--- config.mk ---
export PLATFORM = ihp-sg13g2
export DESIGN_NAME = bcd_converter
export DESIGN_NICKNAME = d
export VERILOG_FILES = /design/src/rtl/bcd_converter.sv
export SDC_FILE = /design/constraint.sdc
export NUM_CORES = 1
export LEC_CHECK = 0
export BUFFER_PORTS_ARGS = -buffer_cell sg13g2_buf_1
export CAP_MARGIN = 5
export CORE_UTILIZATION = 63
export DETAILED_ROUTE_END_ITERATION = 8
export GPL_ROUTABILITY_DRIVEN = 1
export PLACE_DENSITY_LB_ADDON = 0.2
export RECOVER_POWER = 50
export REMOVE_ABC_BUFFERS = 1
export SKIP_LAST_GASP = 1
export SLEW_MARGIN = 40
export SYNTH_ARGS = -nofsm -noshare
export SYNTH_HDL_FRONTEND = slang
export SYNTH_SLANG_ARGS = --single-unit
export TNS_END_PERCENT = 30
--- constraint.sdc ---
create_clock -name clk -period 3.6 [get_ports clk]
set_input_delay 0 -clock clk [delete_from_list [all_inputs] [get_ports clk]]
set_output_delay 0 -clock clk [all_outputs]
set_load 0.03 [all_outputs]
--- src/rtl/bcd_converter.sv ---
// bcd_converter
//   Memory-mapped binary-to-BCD converter that drives the digital tube device.
//   The CPU writes a signed 32-bit value to VALUE. Its magnitude is clamped to
//   9999999, converted by a double-dabble engine (one bit per clock, 24
//   iterations), and the 7-digit BCD result is sent to the tube as a
//   one-cycle write. Negative inputs are sent two's-complemented so the
//   tube lights its sign segment.
//
// Ports
//   clk      in   1   clock
//   reset    in   1   synchronous, active-high reset
//   we       in   1   bus write strobe, already decoded for this device
//   addr     in  32   byte address; addr[3:2] selects the register
//   wd       in  32   bus write data
//   RD       out 32   bus read data (combinational)
//   busy     out  1   conversion in progress
//   tube_we  out  1   one-cycle write strobe to the tube device
//   tube_wd  out 32   tube data, zero unless tube_we is high
//
// Register map (byte offsets from BASE)
//   0x0 VALUE  R/W  last written signed value
//   0x4 STATUS R    {29'b0, ovf, done, busy}
//   0x8 RESULT R    unsigned 7-digit BCD, [31:28] = 0
//   0xC        R    reads 0
//
// State table
//   state  | meaning
//   IDLE   | waiting for a VALUE write
//   CONV   | double-dabble running, one magnitude bit per clock
//   EMIT   | result presented to the tube for exactly one cycle

`ifndef DEV5ADDR_BEGIN
`define DEV5ADDR_BEGIN 32'h0000_7F60
`endif

module bcd_converter #(
  parameter logic [31:0] BASE = `DEV5ADDR_BEGIN
) (
  input  logic        clk,
  input  logic        reset,
  input  logic        we,
  input  logic [31:0] addr,
  input  logic [31:0] wd,
  output logic [31:0] RD,
  output logic        busy,
  output logic        tube_we,
  output logic [31:0] tube_wd
);

  localparam logic [23:0] MAX_MAG   = 24'd9999999;
  localparam logic [4:0]  LAST_ITER = 5'd23;

  typedef enum logic [1:0] {
    S_IDLE = 2'd0,
    S_CONV = 2'd1,
    S_EMIT = 2'd2
  } state_t;

  state_t state_q, state_d;

  logic [31:0] value_q;
  logic [31:0] result_q;
  logic        neg_q;
  logic        ovf_q;
  logic        done_q;
  logic [27:0] bcd_q;
  logic [23:0] mag_q;
  logic [4:0]  iter_cnt_q;

  // ---------------------------------------------------------------------------
  // Address decode. BASE is 16-byte aligned, so the window offset's [3:2]
  // equals addr[3:2]; subtracting keeps the decode tied to the window base.
  // ---------------------------------------------------------------------------
  logic [31:0] win_off;
  logic [1:0]  reg_sel;
  logic        value_wr;
  logic        unused_off_bits;

  assign win_off         = addr - BASE;
  assign reg_sel         = win_off[3:2];
  assign unused_off_bits = ^{win_off[31:4], win_off[1:0]};
  assign value_wr        = we && (reg_sel == 2'd0);

  // ---------------------------------------------------------------------------
  // Input magnitude and clamp. 0x80000000 negates to itself, which as an
  // unsigned number is 2147483648 and therefore clamps like any other
  // out-of-range value.
  // ---------------------------------------------------------------------------
  logic [31:0] in_mag;
  logic        in_ovf;
  logic [23:0] in_mag_clamped;

  always_comb begin
    in_mag         = wd[31] ? (~wd + 32'd1) : wd;
    in_ovf         = (in_mag > {8'd0, MAX_MAG});
    in_mag_clamped = in_ovf ? MAX_MAG : in_mag[23:0];
  end

  // ---------------------------------------------------------------------------
  // One double-dabble iteration: correct every digit >= 5, then shift the
  // combined {bcd, mag} register left by one.
  // ---------------------------------------------------------------------------
  function automatic logic [27:0] add3_digits(input logic [27:0] b);
    logic [27:0] r;
    r = b;
    for (int i = 0; i < 7; i++) begin
      if (b[4*i +: 4] >= 4'd5) begin
        r[4*i +: 4] = b[4*i +: 4] + 4'd3;
      end
    end
    return r;
  endfunction

  logic [27:0] bcd_adj;
  logic [27:0] bcd_shifted;
  logic [23:0] mag_shifted;

  always_comb begin
    bcd_adj                    = add3_digits(bcd_q);
    {bcd_shifted, mag_shifted} = {bcd_adj[26:0], mag_q, 1'b0};
  end

  // ---------------------------------------------------------------------------
  // FSM: state register
  // ---------------------------------------------------------------------------
  always_ff @(posedge clk) begin
    if (reset) begin
      state_q <= S_IDLE;
    end else begin
      state_q <= state_d;
    end
  end

  // ---------------------------------------------------------------------------
  // FSM: next state and strobes. A VALUE write always restarts the engine;
  // in EMIT it also withholds the tube write so the aborted result is never
  // seen by the tube nor stored in RESULT.
  // ---------------------------------------------------------------------------
  always_comb begin
    state_d = state_q;
    tube_we = 1'b0;
    case (state_q)
      S_IDLE: begin
        if (value_wr) begin
          state_d = S_CONV;
        end
      end
      S_CONV: begin
        if (value_wr) begin
          state_d = S_CONV;
        end else if (iter_cnt_q == 5'd0) begin
          state_d = S_EMIT;
        end
      end
      S_EMIT: begin
        if (value_wr) begin
          state_d = S_CONV;
        end else begin
          tube_we = 1'b1;
          state_d = S_IDLE;
        end
      end
      default: begin
        state_d = S_IDLE;
      end
    endcase
  end

  assign busy = (state_q != S_IDLE);

  // ---------------------------------------------------------------------------
  // Datapath. The iteration counter runs down from 23; the iteration that
  // sees zero is the 24th and last one.
  // ---------------------------------------------------------------------------
  always_ff @(posedge clk) begin
    if (reset) begin
      value_q    <= 32'd0;
      result_q   <= 32'd0;
      neg_q      <= 1'b0;
      ovf_q      <= 1'b0;
      done_q     <= 1'b0;
      bcd_q      <= 28'd0;
      mag_q      <= 24'd0;
      iter_cnt_q <= 5'd0;
    end else if (value_wr) begin
      value_q    <= wd;
      neg_q      <= wd[31];
      ovf_q      <= in_ovf;
      done_q     <= 1'b0;
      bcd_q      <= 28'd0;
      mag_q      <= in_mag_clamped;
      iter_cnt_q <= LAST_ITER;
    end else if (state_q == S_CONV) begin
      bcd_q <= bcd_shifted;
      mag_q <= mag_shifted;
      if (iter_cnt_q != 5'd0) begin
        iter_cnt_q <= iter_cnt_q - 5'd1;
      end
    end else if (tube_we) begin
      result_q <= {4'd0, bcd_q};
      done_q   <= 1'b1;
    end
  end

  // ---------------------------------------------------------------------------
  // Tube data: the tube re-negates values with bit 31 set and lights NEG.
  // ---------------------------------------------------------------------------
  logic [31:0] bcd_word;

  always_comb begin
    bcd_word = {4'd0, bcd_q};
    tube_wd  = 32'd0;
    if (tube_we) begin
      tube_wd = neg_q ? (~bcd_word + 32'd1) : bcd_word;
    end
  end

  // ---------------------------------------------------------------------------
  // Read mux
  // ---------------------------------------------------------------------------
  always_comb begin
    RD = 32'd0;
    if (!reset) begin
      case (reg_sel)
        2'd0:    RD = value_q;
        2'd1:    RD = {29'd0, ovf_q, done_q, busy};
        2'd2:    RD = result_q;
        default: RD = 32'd0;
      endcase
    end
  end

endmodule

# Word-level counts from Yosys, hierarchy flattened
# Index checks and enable logic that the tools add are counted.
dict set report classes {
  n_lt_le_gt_ge 8
  n_reduce_logical 14
  n_mux 25
  bitwise 4
  add_sub_neg 11
  n_eq_ne 6
}
# op n
set op_table {}
lappend op_table {{$mux 32} 4}
lappend op_table {{$pmux 32 s3} 1}
lappend op_table {{$mux 24} 3}
lappend op_table {{$add 32x1->32 const B} 2}
lappend op_table {{$gt 32x24->1 const B} 1}
lappend op_table {{$not 28->32} 1}
lappend op_table {{$not 32->32} 1}
lappend op_table {{$ge 4x3->1 const B} 7}
lappend op_table {{$add 4x2->4 const B} 6}
lappend op_table {{$mux 4} 6}
lappend op_table {{$mux 5} 3}
lappend op_table {{$reduce_and 2->1} 4}
lappend op_table {{$mux 2} 3}
lappend op_table {{$pmux 2 s3} 1}
lappend op_table {{$reduce_bool 2->1} 3}
lappend op_table {{$logic_not 5->1} 1}
lappend op_table {{$reduce_bool 5->1} 1}
lappend op_table {{$sub 5x1->5 const B} 1}
lappend op_table {{$eq 2x1->1 const B} 2}
lappend op_table {{$eq 2x2->1 const B} 2}
lappend op_table {{$logic_not 2->1} 2}
lappend op_table {{$sub 4x1->4 const B} 1}
lappend op_table {{$add 3x2->3 const B} 1}
lappend op_table {{$mux 1} 3}
lappend op_table {{other kinds (7)} 8}
dict set report totals {
  inputBits 67
  wordCells 78
  output_inout_bits 66
  ff_bits 122
}

# Depth between registers and ports, before layout
dict set report logic_depth {
  ltp_word 6
  ltp_mapped 11
  depth_no_buf 7
}

# Worst setup path after synthesis
# OpenSTA, ideal clock, no wires.
dict set report synth_timing {
  path_type {input-to-reg}
  start {input port wd[0]}
  end {register mag_q[22]}
  setup_time_ns 0.128
  cell_stages 10
  t_arrival_ns 1.364
  setup_slack_ns 2.107
  required_time_ns 3.472
  n_path_buf 3
  cell_sequence {buf_8 -> nor4_2 -> nand4_1 -> nor4_1 -> mux2_1 -> a221oi_1 -> buf_4 -> buf_8 -> nand3_1 -> o21ai_1}
}
dict set report synth_between {
  elab_chain_cells 6
}
# element line
set synth_lines {}
lappend synth_lines {{start, declared} 43} ;# input logic [31:0] wd,
lappend synth_lines {{$not 32->32} 94} ;# in_mag = wd[31] ? (~wd + 32'd1) : wd;
lappend synth_lines {{$add 32x1->32} 94}
lappend synth_lines {{$mux 32 (*)} 94}
lappend synth_lines {{$gt 32x24->1} 95} ;# in_ovf = (in_mag > {8'd0, MAX_MAG});
lappend synth_lines {{$mux 24 (*)} 96} ;# in_mag_clamped = in_ovf ? MAX_MAG : in_mag[23:0];
lappend synth_lines {{$mux 24 (*)} 185} ;# end else if (value_wr) begin
lappend synth_lines {{end signal, assigned} 191} ;# mag_q <= in_mag_clamped;
lappend synth_lines {{end signal, assigned} 195} ;# mag_q <= mag_shifted;
lappend synth_lines {{end, declared} 67} ;# logic [23:0] mag_q;
# Every way passes the cells marked *; elsewhere a longest branch is shown, timed or not.
# A chain may end at the register's enable or synchronous reset.

# Worst setup path in the final report
dict set report layout_timing {
  start {input port wd[0]}
  end {register mag_q[0]}
}
# The elaborated chain is that of the path after synthesis.

==> results.sh <==
export IMPL_via_per_inst=5.94
export IMPL_vias=7884
export IMPL_ys_ff_latch=121
export IMPL_avgSynthCellArea_um2=13.8
export IMPL_die_height_um=186
export IMPL_critical_path_slowest_cell="nand4_1"
export IMPL_start_util=0.647
export IMPL_diodes=0
export IMPL_hold_path_class="input port to flop"
export IMPL_fmax_ghz=0.398
export IMPL_wl_um=32000
export IMPL_hold_viol=0
export IMPL_drt_initial_drc_count=624
export IMPL_fin_setup_tns_ns=0
export IMPL_cts_buffers=49
export IMPL_antenna_found_initial=0
export IMPL_rsz0062_at_grt="false"
export IMPL_dr_pass1_iters=4
export IMPL_netlist_area_um2=14300
export IMPL_grt_max_degree=17
export IMPL_cts_tree="built"
export IMPL_tapCellCount=0
export IMPL_cts_resized=0
export IMPL_worstRegToRegCells=8
export IMPL_cts_max_level=5
export IMPL_layout_drive_gt1_share=0.0422
export IMPL_worst_endpoint_arrival_ns=2.74
export IMPL_violations="max-fanout violations"
export IMPL_nets=1389
export IMPL_status="finished, violations left"
export IMPL_fin_util=0.802
export IMPL_critPathMaxFanout=8
export IMPL_grt_usage=0.126
export IMPL_hpwl_um=22900
export IMPL_cp_end_kind="flop"
export IMPL_synthCells=1039
export IMPL_row_count=39
export IMPL_area_growth_pct=23.8
export IMPL_ys_types=32
export IMPL_min_period_over_period=0.698
export IMPL_synth_top_area_share=0.414
export IMPL_gp_congestion=0.484
export IMPL_endpoint="mag_q[0]"
export IMPL_yosys_top_cells_area="dfrbpq_1 (41%), nand2_1 (10%), a21oi_1 (8.0%)"
export IMPL_relSlewSlack=0.795
export IMPL_p_total_mw=4.02
export IMPL_tightest_slew_ns=0.514
export IMPL_portBuffers=102
export IMPL_die_x_um=186
export IMPL_path_class="input port to flop"
export IMPL_cp_common_cell="buf_1"
export IMPL_grt_pass1_wl_um=50800
export IMPL_ys_warn_count=1
export IMPL_power_density_nw_per_um2=226
export IMPL_insertion_delay_ns=0.38
export IMPL_startpoint_type="input port"
export IMPL_finalCriticalPeriod_ns=2.51
export IMPL_core_area_um2=22100
export IMPL_leakagePower_nw=391
export IMPL_routedWlPerCell_um=24.1
export IMPL_startpoint="wd[0]"
export IMPL_cp_data_required_time_ns=3.83
export IMPL_reg2reg_from="state_q[0]"
export IMPL_drv_slew=0
export IMPL_worstReg2RegEnd="bcd_q[25]"
export IMPL_drv_cap=0
export IMPL_setup_viol=0
export IMPL_synth_top_area_cell="dfrbpq_1"
export IMPL_critPathMaxStageDelay_ns=0.37
export IMPL_clockBufferDepth=3
export IMPL_drv_fanout=1
export IMPL_cts_root_buf="buf_8"
export IMPL_postRouteAntennaNets=0
export IMPL_cts_reportedPaths_clkPinSlew_ns=0.02
export IMPL_cts_sinks=121
export IMPL_ff2ff_setup_slack_ns=1.82
export IMPL_grt_overflow_total=0
export IMPL_die_area_um2=34500
export IMPL_seq_area_frac_synth=0.414
export IMPL_peakVddDrop_mv=6.06
export IMPL_path_cells="dlygate4sd3_1, buf_1, nor4_2, nand4_1, nor4_1, mux2_1, a221oi_1, buf_1, buf_1, nor2b_1, a221oi_1"
export IMPL_grt_pass1_vias=7763
export IMPL_io_pins=133
export IMPL_clock_skew_ns=0.0163
export IMPL_drc=0
worst max-delay path, delay by kind of cell:
| family | cells | cell delay (ns) |
|---|---|---|
| and+or+nand+nor | 4 | 1.15 |
| AOI/OAI and AO/OA | 2 | 0.40 |
| muxes | 1 | 0.23 |
| buffers and inverters | 4 | 0.96 |
cell type report:
cell class,instances,area (µm²)
Multi-Input combinational cell,783,7350
Clock inverter,7,38.1
Sequential cell,121,5930
Timing Repair Buffer,230,1970
Fill cell,892,4400
Inverter,16,87.1
Tie cell,121,878
Clock buffer,49,1500
per-stage QoR:
stage,instances,worst slack (ns),cell area (µm²),hold slack [ns]
2_1_floorplan,1041,0.711,14200,0.0527
3_3_place_gp,1238,1.32,15700,0.218
3_5_place_dp,1238,1.20,15700,0.220
4_1_cts,1327,1.18,17800,0.0599
5_1_grt,1327,0.989,17800,0.0973
6_report,1327,1.09,17800,0.0703
synth_stat cells:
| cell type | count |
|---|---|
| xnor2_1 | 24 |
| nor2_1 | 85 |
| xor2_1 | 34 |
| inv_1 | 16 |
| buf_4 | 4 |
| dfrbpq_1 | 121 |
| nand2b_2 | 1 |
| mux2_1 | 14 |
| a221oi_1 | 14 |
| nor4_2 | 5 |
| nor4_1 | 7 |
| nand3_1 | 26 |
| and3_1 | 12 |
| nor3_1 | 27 |
| o21ai_1 | 76 |
| nor2b_1 | 5 |
| and2_1 | 20 |
| a21o_1 | 3 |
| nand2_1 | 204 |
| or2_1 | 21 |
| a21oi_1 | 127 |
| and4_1 | 2 |
| nor3_2 | 1 |
| buf_1 | 102 |
| a22oi_1 | 28 |
| or4_1 | 3 |
| buf_2 | 8 |
| tiehi | 1 |
| buf_8 | 4 |
| or3_1 | 4 |
| nand4_1 | 8 |
| nand2b_1 | 32 |
registers in the layout, summed over array words and instances (netlist names):
name	flops
value_q	32
bcd_q	28
result_q	28
mag_q	24
iter_cnt_q	5
state_q	2
done_q	1
ovf_q	1
placed cells by master (no fill, tap or decap), types with 7 or more instances in the layout:
cell type | netlist | routed
nand2b_1 | 32 | 32
xnor2_1 | 24 | 24
and3_1 | 12 | 12
xor2_1 | 34 | 34
tiehi | 1 | 121
nand4_1 | 8 | 8
o21ai_1 | 76 | 76
nor3_1 | 27 | 27
or2_1 | 21 | 21
inv_1 | 16 | 23
buf_16 | 0 | 16
nor4_1 | 7 | 7
buf_1 | 102 | 197
and2_1 | 20 | 20
a21oi_1 | 127 | 127
buf_8 | 4 | 33
a22oi_1 | 28 | 28
nand2_1 | 204 | 204
dlygate4sd3_1 | 0 | 33
mux2_1 | 14 | 14
dfrbpq_1 | 121 | 121
nor2_1 | 85 | 85
a221oi_1 | 14 | 14
nand3_1 | 26 | 26
power by group:
group	switching, mW	internal [mW]	total [mW]
Combinational	0.174	0.0999	0.274
Clock	0.539	1.32	1.86
Sequential	0.0171	1.87	1.88
Total	0.730	3.29	4.02
layer usage:
layer   wire length, µm  vias to the layer above  GRT usage
Metal3            12600                      290      0.176
Metal4             1670                        2    0.00378
Metal1                -                     4026          -
Metal5               22                        -          0
Metal2            17700                     3566      0.342
how the worst min path moves through the flow:
stage                      start       endpoint  slack [ns]  cells past startpoint
after floorplan            reset  iter_cnt_q[0]        0.05                      1
after global placement    wd[29]    value_q[29]        0.22                      3
after detailed placement  wd[29]    value_q[29]        0.22                      3
after CTS                  reset       mag_q[7]        0.06                      3
after global routing       reset       mag_q[7]         0.1                      3
final                      reset       mag_q[7]        0.07                      3
cell families (layout without fill, tap and decap cells):
kind of cell           Yosys count  after routing  share of synthesized area
AND/OR/NAND/NOR                463            463                      0.270
AO/OA/AOI/OAI                  248            248                      0.166
buffers and inverters          134            302                     0.0734
flip-flops                     121            121                      0.414
XOR/XNOR                        58             58                     0.0587
multiplexers                    14             14                     0.0177
other                            1            121                   0.000506
what timing repair did:
item	4_1_cts	5_1_grt
hold endpoints to repair	35	0
hold buffers	33	0
setup buffers	0	0
(Power assumes the default switching activity.)
